$ cat src/rtl/seg_time_display.sv
// rtl/seg_time_display.sv - MM.SS 4-digit 7-segment driver with BCD conversion and blink
// Optional LEADING_ZERO_BLANK_EN blanks a zero minutes-tens digit.
module seg_time_display #(
    parameter int REFRESH_DIV = 100000,
    parameter int CNT_W       = 17
) (
    input  logic       clk,
    input  logic       rst,
    input  logic [7:0] minutes,
    input  logic [7:0] seconds,
    input  logic       blink_tick,
    input  logic [1:0] blink_sel,
    output logic [3:0] an,
    output logic [6:0] seg,
    output logic       dp,
    output logic       busy
);
    localparam logic [3:0] DASH = 4'hA;

    typedef enum logic [1:0] {IDLE, LOAD, SUB, COMMIT} state_t;

    state_t           state_q, state_d;
    logic [7:0]       rem_min_q, rem_min_d, rem_sec_q, rem_sec_d;
    logic [3:0]       ten_min_q, ten_min_d, ten_sec_q, ten_sec_d;
    logic             oor_min_q, oor_min_d, oor_sec_q, oor_sec_d;
    logic [7:0]       last_min_q, last_min_d, last_sec_q, last_sec_d;
    logic             dirty_q, dirty_d;
    logic [3:0][3:0]  dig_q, dig_d;
    logic             busy_q;
    logic             min_run, sec_run;

    logic [CNT_W-1:0] cnt_q;
    logic [1:0]       idx_q;
    logic             phase_q;
    logic [3:0]       an_q, an_d;
    logic [6:0]       seg_q, seg_d, seg_dec;
    logic             dp_q, dp_d, blank;
    logic [3:0]       cur_dig;

    always_comb begin
        state_d    = state_q;
        rem_min_d  = rem_min_q;
        rem_sec_d  = rem_sec_q;
        ten_min_d  = ten_min_q;
        ten_sec_d  = ten_sec_q;
        oor_min_d  = oor_min_q;
        oor_sec_d  = oor_sec_q;
        last_min_d = last_min_q;
        last_sec_d = last_sec_q;
        dirty_d    = dirty_q;
        dig_d      = dig_q;
        min_run    = !oor_min_q && (rem_min_q >= 8'd10);
        sec_run    = !oor_sec_q && (rem_sec_q >= 8'd10);
        case (state_q)
            IDLE: begin
                if (dirty_q || ({minutes, seconds} != {last_min_q, last_sec_q}))
                    state_d = LOAD;
            end
            LOAD: begin
                rem_min_d = minutes;
                rem_sec_d = seconds;
                ten_min_d = 4'd0;
                ten_sec_d = 4'd0;
                oor_min_d = minutes > 8'd99;
                oor_sec_d = seconds > 8'd99;
                state_d   = SUB;
            end
            SUB: begin
                if (min_run) begin
                    rem_min_d = rem_min_q - 8'd10;
                    ten_min_d = ten_min_q + 4'd1;
                end
                if (sec_run) begin
                    rem_sec_d = rem_sec_q - 8'd10;
                    ten_sec_d = ten_sec_q + 4'd1;
                end
                if (!min_run && !sec_run)
                    state_d = COMMIT;
            end
            COMMIT: begin
                dig_d[0] = oor_sec_q ? DASH : rem_sec_q[3:0];
                dig_d[1] = oor_sec_q ? DASH : ten_sec_q;
                dig_d[2] = oor_min_q ? DASH : rem_min_q[3:0];
                dig_d[3] = oor_min_q ? DASH : ten_min_q;
                // Out-of-range fields kept their raw value with a zero tens count.
                last_min_d = rem_min_q + ({4'd0, ten_min_q} * 8'd10);
                last_sec_d = rem_sec_q + ({4'd0, ten_sec_q} * 8'd10);
                dirty_d    = 1'b0;
                state_d    = IDLE;
            end
            default: state_d = IDLE;
        endcase
    end

    always_comb begin
        cur_dig = dig_q[idx_q];
        blank   = phase_q && (idx_q[1] ? blink_sel[1] : blink_sel[0]);
        case (cur_dig)
            4'd0:    seg_dec = 7'h40;
            4'd1:    seg_dec = 7'h79;
            4'd2:    seg_dec = 7'h24;
            4'd3:    seg_dec = 7'h30;
            4'd4:    seg_dec = 7'h19;
            4'd5:    seg_dec = 7'h12;
            4'd6:    seg_dec = 7'h02;
            4'd7:    seg_dec = 7'h78;
            4'd8:    seg_dec = 7'h00;
            4'd9:    seg_dec = 7'h10;
            DASH:    seg_dec = 7'b0111111;
            default: seg_dec = 7'h7F;
        endcase
`ifdef LEADING_ZERO_BLANK_EN
        if (idx_q == 2'd3 && cur_dig == 4'd0)
            seg_dec = 7'h7F;
`endif
        an_d  = ~(4'b0001 << idx_q);
        seg_d = blank ? 7'h7F : seg_dec;
        dp_d  = !(idx_q == 2'd2 && !blank);
    end

    always_ff @(posedge clk) begin
        if (rst) begin
            state_q    <= IDLE;
            rem_min_q  <= 8'd0;
            rem_sec_q  <= 8'd0;
            ten_min_q  <= 4'd0;
            ten_sec_q  <= 4'd0;
            oor_min_q  <= 1'b0;
            oor_sec_q  <= 1'b0;
            last_min_q <= 8'd0;
            last_sec_q <= 8'd0;
            dirty_q    <= 1'b1;
            dig_q      <= '0;
            busy_q     <= 1'b0;
            cnt_q      <= '0;
            idx_q      <= 2'd0;
            phase_q    <= 1'b0;
            an_q       <= 4'b1111;
            seg_q      <= 7'h7F;
            dp_q       <= 1'b1;
        end else begin
            state_q    <= state_d;
            rem_min_q  <= rem_min_d;
            rem_sec_q  <= rem_sec_d;
            ten_min_q  <= ten_min_d;
            ten_sec_q  <= ten_sec_d;
            oor_min_q  <= oor_min_d;
            oor_sec_q  <= oor_sec_d;
            last_min_q <= last_min_d;
            last_sec_q <= last_sec_d;
            dirty_q    <= dirty_d;
            dig_q      <= dig_d;
            busy_q     <= (state_d != IDLE);
            if (cnt_q == CNT_W'(REFRESH_DIV - 1)) begin
                cnt_q <= '0;
                idx_q <= idx_q + 2'd1;
            end else begin
                cnt_q <= cnt_q + 1'b1;
            end
            if (blink_tick)
                phase_q <= ~phase_q;
            an_q  <= an_d;
            seg_q <= seg_d;
            dp_q  <= dp_d;
        end
    end

    assign an   = an_q;
    assign seg  = seg_q;
    assign dp   = dp_q;
    assign busy = busy_q;

endmodule

$ cat config.mk
export PLATFORM = ihp-sg13g2
export DESIGN_NAME = seg_time_display
export DESIGN_NICKNAME = d
export VERILOG_FILES = /design/src/rtl/seg_time_display.sv
export SDC_FILE = /design/constraint.sdc
export NUM_CORES = 1
export LEC_CHECK = 0
export ABC_AREA = 1
export BUFFER_PORTS_ARGS = -buffer_cell sg13g2_buf_2
export CAP_MARGIN = 5
export CORE_UTILIZATION = 30
export DETAILED_ROUTE_END_ITERATION = 8
export MAX_ROUTING_LAYER = Metal4
export PLACE_DENSITY = 0.48
export SETUP_SLACK_MARGIN = 0.02
export SYNTH_ARGS = -nofsm -noshare
export SYNTH_HDL_FRONTEND = slang
export SYNTH_SLANG_ARGS = --single-unit
$ cat constraint.sdc
create_clock -name clk -period 4.2 [get_ports clk]
set_clock_uncertainty 0.05 [all_clocks]
set_input_delay 0.21 -clock clk [delete_from_list [all_inputs] [get_ports clk]]
set_output_delay 0.21 -clock clk [all_outputs]
set_load 0.05 [all_outputs]
Word level (Yosys, flattened, before mapping):

Memory sizes are Yosys's and may differ from the RTL's. A register that Yosys moved wholly into a read port is not among the register bits.
Cells that the tools add are included.

* add/subtract/negate cells: 8
* $mul: 2
* order comparisons: 5
* eq/ne operators: 8
* shift operators: 1
* muxes and demuxes: 18
* bitwise gates (word level): 2
* reductions and logical operators: 19

Operator list (number)
* $pmux 8 s2: 2
* $mux 4: 7
* $add 17x1->17 const B: 1
* $eq 17x17->1 const B: 1
* $add 8x8->8: 2
* $ge 8x4->1 const B: 2
* $gt 8x7->1 const B: 2
* $mux 8: 2
* $ne 16x16->1: 1
* $pmux 4 s2: 2
* $sub 8x4->8 const B: 2
* $mul 4x3->7 const B: 2
* $add 4x1->4 const B: 2
* $bmux 4 s2: 1
* $pmux 2 s4: 1
* $eq 2x2->1 const B: 3
* $logic_not 1->1: 6
* $logic_and 1x1->1: 5
* $mux 2: 2
* $ne 2x2->1 const B: 2
* $not 4->4: 1
* $reduce_and 2->1: 2
* $reduce_bool 2->1: 2
* $reduce_or 2->1: 2
* 8 further kinds: 8

* register bits: 87
* bits in read-only memories: 112
* input port bits: 21
* word-level logic and storage cells: 84
* memories: 1

Memory list
* (name not given): words 16, width 7, read ports 1, clocked after Yosys merged registers in 1, wr ports 0, line 98 `case (cur_dig)`

Logic depth before layout (Yosys ltp):

Gate-level depths: netlist of the first run.

* depth after elaboration: 7
* gate-level depth with buffers: 14
* gate-level depth less buffers: 12

Least setup slack after synthesis of the first run:

OpenSTA, ideal clock, no wires.

* kind: reg2reg
* start: register rem_min_q[1]
* end: register rem_min_q[6]
* library setup time: 123 ps
* data arrival time: 1226 ps
* data required time: 4027 ps
* slack: 2800 ps
* stages on the path, launching flop included: 15
* path buffers: 2
* period minus slack after synthesis: 1400 ps
* cells stage by stage: dfrbpq_1 -> buf_4 -> nor2_1 -> nor2_1 -> nor2_2 -> nand2_1 -> nor2_1 -> inv_1 -> o21ai_1 -> nor2_1 -> nor2_2 -> inv_4 -> buf_4 -> o21ai_1 -> a21oi_1

* longest elaborated chain between the ends: 4
* elaborated cells on any way between the ends: 7
* classes of those cells: add/sub: 1; order compare: 1; eq/ne: 1; mux: 2; reduce/logical: 2

RTL lines
* start, declared: line 23 `logic [7:0] rem_min_q, rem_min_d, rem_sec_q, rem_sec_d;`
* start signal, assigned: line 143 `rem_min_q <= rem_min_d;`
* $ge 8x4->1: line 52 `min_run = !oor_min_q && (rem_min_q >= 8'd10);`
* $logic_and 1x1->1: line 52
* $ne 2x2->1 (no line)
* $reduce_and 2->1 (no line)

Parallel ways exist; a longest one is shown, timed or not. The select of a mux whose other input is x is not followed.
A chain may end at the register's enable or synchronous reset.

Worst setup path after layout of the first run:

* start: register rem_min_q[1]
* end: register rem_min_q[5]

The elaborated chain is that of the path after synthesis.

==> impl_metrics.ini, run 1 <==
[synthesis]
synth_warnings = 1
synth_comb_area_leader = simple AND/OR/NAND/NOR gates
synthTopCellsByArea = dfrbpq_1, a21oi_1, nor2_1
yosysUniqueCellTypes = 31
synth.avg_cell_area_um2 = 14.7
syn_area_mm2 = 0.00932
synthSimpleGateAreaFrac_pct = 23.3
seq_area_frac_synth_pct = 49.4
synth_mux_area_share_pct = 0
ys_ff_latch = 94
syn-instance-count = 636
synth_xor_area_share_pct = 5.92
yosys.area.top_type = dfrbpq_1
yosys.area.top_type_share_pct = 49.4
synth_compound_area_share_pct = 14.5

[detailed_routing]
vias = 4323
drt-initial-drc-count = 156
drt-total-wl_mm = 17.2
ant_nets = 0
dr.pass1.iters = 4
wl_per_cell_um = 22.1
viasPerCell = 5.54
drc_errors = 0

[cts]
cts_tree = done
clk_pin_slew_ps = 30
clock_path_buffers = 2
cts_resized = 0
postCtsHoldBufs = 0
cts_sinks = 94
cts_setup_buffers = 0
ctsHtreeMaxLevel = 4
cts-root-buf = buf_8
clk_latency_ps = 300
cts-buffers-inserted = 17

[placed_design]
dp_hpwl_mm = 13.5
portBuffers = 33
gp_congestion = 0.593
place_inst = 761

[power_and_ir_drop]
cellPowerDensity_mw_per_mm2 = 226
vdd_ir_drop_max_mv = 3.30
leakagePower_nw = 1260
power_w = 0.00249

[hold_path]
hold_path_class = in -> reg

[status]
status = finished with violations
violations = max-fanout violations

[die]
rows = 46
core_mm2 = 0.0305
dieArea_mm2 = 0.0446
die_height_um = 211
pin_count = 34
die_width_um = 211
taps = 0
start_util_pct = 30.5

[global_route]
grt_pass1_wl_mm = 27.8
grt_max_degree = 17
grt-ovfl-total = 0
grtUsageTotal_pct = 7.49
antenna_found_initial = 0
grt_pass1_vias = 4580

[timing]
finalSetupViolCount = 0
slew_headroom_pct = 84.6
hold_viol = 0
finalSetupTns_ps = 0
drv_fanout = 1
slew_viol_final = 0
fin_crit_sh_pct = 42.9
worst_slew_pin_slew_ps = 386
period_needed_ps = 1800
rsz0062_at_grt = no
fmax_ghz = 0.555

[worst_setup_path]
crit_fanout = 7
regToRegStartpoint = rem_min_q[1]
cp-end-kind = flop
cp.required_ps = 4320
worstSetupStartpoint = rem_min_q[1]
cp_data_arrival_time_ps = 1920
worstSetupStartpointType = flop
path_class = reg -> reg
reg2reg_depth = 14
worstReg2RegEnd = rem_min_q[5]
regToRegSetupSlack_ps = 2400
crit_end = rem_min_q[5]

[final_layout]
antenna_cells = 0
area.growth.synth_to_final_pct = 18.2
layout.cells.non_filler = 780
drive_gt1_share_pct = 8.08
fin_nets = 801

[flow_run]
maxCapViolCount = 0
Yosys cell counts (all sizes together):
library cell	number
nor2b	12
nand3	14
nand2b	19
inv	68
nand2	74
a21oi	71
a221oi	4
nand3b	5
nor2	85
dfrbpq	94
xnor2	34
xor2	4
o21ai	57
tiehi	1
and2	4
a22oi	11
a21o	1
buf	31
nand4	8
nor4	2
and3	3
nor3	34
layout make-up:
class	count	area, µm²
sequential	94	4600
inverter	68	377
multi-input combinational	442	4070
tie	94	682
timing repair buffer	63	517
clock buffer	17	749
clock inverter	2	10.9
fill	2016	19500
per-stage QoR:
stage	cell area (µm²)	setup slack (ps)	hold WS (ps)	utilization, %
2_1_floorplan	10000	2800	208	-
3_3_place_gp	10300	2450	222	33.6
3_5_place_dp	10300	2390	225	33.6
4_1_cts	11000	2390	26.2	36.1
5_1_grt	11000	2180	24.1	36.1
6_report	11000	2400	48.0	36.1
worst min-delay path by stage:
stage,startpoint,to,depth (start not counted)
final,blink_tick,phase_q,3
after detailed placement,cnt_q[0],cnt_q[0],1
after global routing,blink_tick,phase_q,3
after floorplan,cnt_q[0],cnt_q[0],1
after global placement,cnt_q[0],cnt_q[0],1
after CTS,blink_tick,phase_q,3
registers in the layout, summed over array words and instances (netlist names):
signal      count
cnt_q          17
dig_q          16
last_min_q      8
last_sec_q      8
rem_min_q       8
rem_sec_q       8
seg             7
an              4
ten_min_q       4
ten_sec_q       4
idx_q           2
state_q         2
busy            1
dirty_q         1
dp              1
oor_min_q       1
oor_sec_q       1
phase_q         1
routing by layer:
| metal | wire length (µm) | GRT usage (%) | up-vias |
|---|---|---|---|
| Metal4 | 364 | 0 | 0 |
| Metal3 | 8550 | 9.56 | 54 |
| Metal5 | 0 | - | - |
| Metal1 | - | - | 2353 |
| Metal2 | 8310 | 12.3 | 1916 |
critical path, cell delays in order (launching register included):
cell      delay [ps]
dfrbpq_1         250
nor2_1           110
nor2_1            80
nor2_2            80
nand2_1           90
nor2_1           120
inv_1             60
o21ai_1          120
nor2_1           110
nor2_2           130
inv_4             50
buf_1            130
buf_1            150
o21ai_1          110
a21oi_1           50
power breakdown:
group | switching (W) | internal, W
combinational | 0.000190 | 0.000109
sequential | 0.0000445 | 0.00130
clock | 0.000279 | 0.000571
total | 0.000514 | 0.00198
logic make-up (layout without fill, tap and decap cells):
group                  after synthesis  count (layout)
AND/OR/NAND/NOR                    260             260
AO/OA/AOI/OAI                      144             144
buffers and inverters               99             150
flip-flops                          94              94
XOR/XNOR                            38              38
other                                1              94
cells in the final DEF, fill, tap and decap left out, drive strengths merged:
cell type | synthesis | final
nand2b | 19 | 19
nor4 | 2 | 2
nand2 | 74 | 74
nand4 | 8 | 8
nor3 | 34 | 34
inv | 68 | 70
a21oi | 71 | 71
a22oi | 11 | 11
tiehi | 1 | 94
o21ai | 57 | 57
dfrbpq | 94 | 94
and3 | 3 | 3
nor2 | 85 | 85
nor2b | 12 | 12
and2 | 4 | 4
a221oi | 4 | 4
xnor2 | 34 | 34
nand3b | 5 | 5
a21o | 1 | 1
buf | 31 | 80
nand3 | 14 | 14
xor2 | 4 | 4
No activity file was read; power rests on OpenSTA's default activity.
==> inputs of run 2 (changes only) <==
--- a/config.mk
+++ b/config.mk
@@ -5,13 +5,13 @@
 export SDC_FILE = /design/constraint.sdc
 export NUM_CORES = 1
 export LEC_CHECK = 0
-export ABC_AREA = 1
+export ABC_AREA = 0
 export BUFFER_PORTS_ARGS = -buffer_cell sg13g2_buf_2
 export CAP_MARGIN = 5
 export CORE_UTILIZATION = 30
 export DETAILED_ROUTE_END_ITERATION = 8
 export MAX_ROUTING_LAYER = Metal4
-export PLACE_DENSITY = 0.48
+export PLACE_DENSITY = 0.47
 export SETUP_SLACK_MARGIN = 0.02
 export SYNTH_ARGS = -nofsm -noshare
 export SYNTH_HDL_FRONTEND = slang
==> constraint.sdc (replaced) <==
create_clock -name clk -period 1.7 [get_ports clk]
set_clock_uncertainty 0.05 [all_clocks]
set_input_delay 0.085 -clock clk [delete_from_list [all_inputs] [get_ports clk]]
set_output_delay 0.085 -clock clk [all_outputs]
set_load 0.05 [all_outputs]
==> run 2 against run 1 <==
The run still ends with max-fanout violations unresolved. Non-clock buffer count up 42. Global-route usage up 0.38 points. Synthesized cell count up 9.1%. Clock power up 150%. Flip-flop and latch count unchanged. Final area up 13%. Wire length up 19%. Critical path type unchanged.
==> impl_metrics.ini, run 2 <==
[die]
die_width_um = 222
taps = 0
dieArea_mm2 = 0.0494
pin_count = 34
start_util_pct = 30.4
rows = 49
core_mm2 = 0.0346
die_height_um = 222

[synthesis]
synth.avg_cell_area_um2 = 15.2
yosysUniqueCellTypes = 36
synthTopCellsByArea = dfrbpq_1, xnor2_1, nor2_1
syn-instance-count = 694
syn_area_mm2 = 0.0105
yosys-top-cells-count = nor2_1, dfrbpq_1, a21oi_1, nand2_1, xnor2_1
seq_area_frac_synth_pct = 43.7
yosys.area.top_type_share_pct = 43.7
synthFlopType = dfrbpq_1
synth.most_common_cell = nor2_1
synth_warnings = 1
yosys.area.top_type = dfrbpq_1
ys_ff_latch = 94

[final_layout]
fin_nets = 872
area.growth.synth_to_final_pct = 17.8
antenna_cells = 0
largest_reg_flops = 17
layout_common_cells = nor2_1, dfrbpq_1, tiehi
reg.largest.list = cnt_q: 17 flops, dig_q: 16 flops
drive_gt1_share_pct = 7.87
final_common_cell = nor2_1
regMostFlops = cnt_q
layout.cells.non_filler = 851
finish.utilization_pct = 35.9

[timing]
drv_fanout = 1
fmax_ghz = 0.644
fin_crit_sh_pct = 91.4
rsz0062_at_grt = no
period_needed_ps = 1550
finalSetupViolCount = 0
slew_headroom_pct = 82.5
finalSetupTns_ps = 0
slew_viol_final = 0
hold_viol = 0
worst_slew_pin_slew_ps = 439
fin_ws_ps = 147

[placed_design]
portBuffers = 33
gp_congestion = 0.538
post-place-ws_ps = 113
dp_hpwl_mm = 16.3
place_inst = 815

[global_route]
grtUsageTotal_pct = 7.87
grt_pass1_wl_mm = 32.7
grt_pass1_vias = 5068
grt-ovfl-total = 0
antenna_found_initial = 0
grt_max_degree = 17

[status]
violations = max-fanout violations
status = finished with violations

[flow_run]
maxCapViolCount = 0

[cts]
cts_sinks = 94
cts_tree = done
cts-buffers-inserted = 17
cts-root-buf = buf_8
clock_path_buffers = 2
clk_latency_ps = 300
cts_resized = 0
clk_pin_slew_ps = 30
ctsHtreeMaxLevel = 4

[worst_setup_path]
critPathBufInv = 2
path_class = reg -> reg
crit_fanout = 8
cp-end-kind = flop
crit_chain = buf_2 > xnor2_1 > a21oi_1 > nor4_2 > o21ai_1 > a221oi_1 > buf_2 > nor2_1 > or3_1
cp_data_arrival_time_ps = 1680
worst_path_dominant_cell_family = compound AO/OA/AOI/OAI gates
cpPeakStageDelay_ps = 250
worstSetupStartpointType = flop
cp.required_ps = 1830
cpMaxStageDelayCell = dfrbpq_1
cp_common_cell = buf_2

[power_and_ir_drop]
leakagePower_nw = 1430
power_w = 0.00601
cellPowerDensity_mw_per_mm2 = 485
vdd_ir_drop_max_mv = 5.38

[detailed_routing]
dr.pass1.iters = 5
wl_per_cell_um = 24.2
drt-total-wl_mm = 20.6
viasPerCell = 5.86
vias = 4985
ant_nets = 0
drt-initial-drc-count = 282
metal3_length_mm = 8.83
drc_errors = 0
metal4_length_um = 587
drt-metal2-wl_mm = 11.1

[hold_path]
hold_path_class = in -> reg
==> run 2: cell count changes after synthesis, sizes merged, moves of 12 or more <==
cell,delta
buf,+29
nor2,+13
xnor2,+15
and2,+16
a21o,+12
inv,-46
xor2,+15
nand2,-20
==> run 2: where the power goes <==
group          internal [W]  total (W)  switching, W
clock               0.00141    0.00209      0.000679
sequential          0.00314    0.00323     0.0000914
combinational      0.000271   0.000691      0.000420
total               0.00482    0.00601       0.00119
==> run 2: worst paths after layout <==
check	cells past startpoint	from	slack (ps)	end
max	9	ten_min_q[0]	150	last_min_q[6]
min	4	minutes[1]	50	rem_min_q[1]
max reg2reg	9	ten_min_q[0]	150	last_min_q[6]
min reg2reg	2	dig_q[0]	250	dig_q[0]
==> run 2: cells by family (layout without fill, tap and decap cells) <==
family,count (synthesis),in the layout,synth area share [%]
muxes,10,10,2.48
DFF,94,94,43.7
xor gates and xnor gates,68,68,9.38
other,1,94,0.0689
buffers and inverters,82,146,6.41
and+or+nand+nor,307,307,25.6
AOI/OAI and AO/OA,132,132,12.3
==> run 2: metal layers <==
layer / part of all wire [%] / vias up / GRT usage, %
Metal1: - / 2635 / -
Metal2: 54 / 2247 / 14.3
Metal5: 0 / - / -
Metal3: 43 / 103 / 8.98
Metal4: 2.9 / 0 / 0.0622
==> run 2: layout make-up <==
| class | count | area (µm²) |
|---|---|---|
| clock buffers | 17 | 749 |
| clock inverters | 2 | 10.9 |
| fillers | 2264 | 22200 |
| inverters | 22 | 120 |
| multi-input cells | 517 | 5240 |
| flip-flops and latches | 94 | 4600 |
| tie cells | 94 | 682 |
| repair buffers | 105 | 998 |
==> run 2: worst min-delay path, stage by stage <==
cell and delay [ps]:
buf_2 80, nor2_1 60, or3_1 80, a21oi_1 60
==> run 2: timing repair <==
item	in CTS	in global routing
endpoints found under the setup margin	0	1
hold buffers	16	0
hold endpoints to repair	15	0
setup buffers	0	1
==> run 2: through the flow <==
stage | cell area, µm² | hold slack (ps)
after CTS | 12400 | 14.9
final | 12400 | 45.7
after global routing | 12400 | 28.0
after global placement | 11400 | 226
after floorplan | 11200 | 140
after detailed placement | 11400 | 233
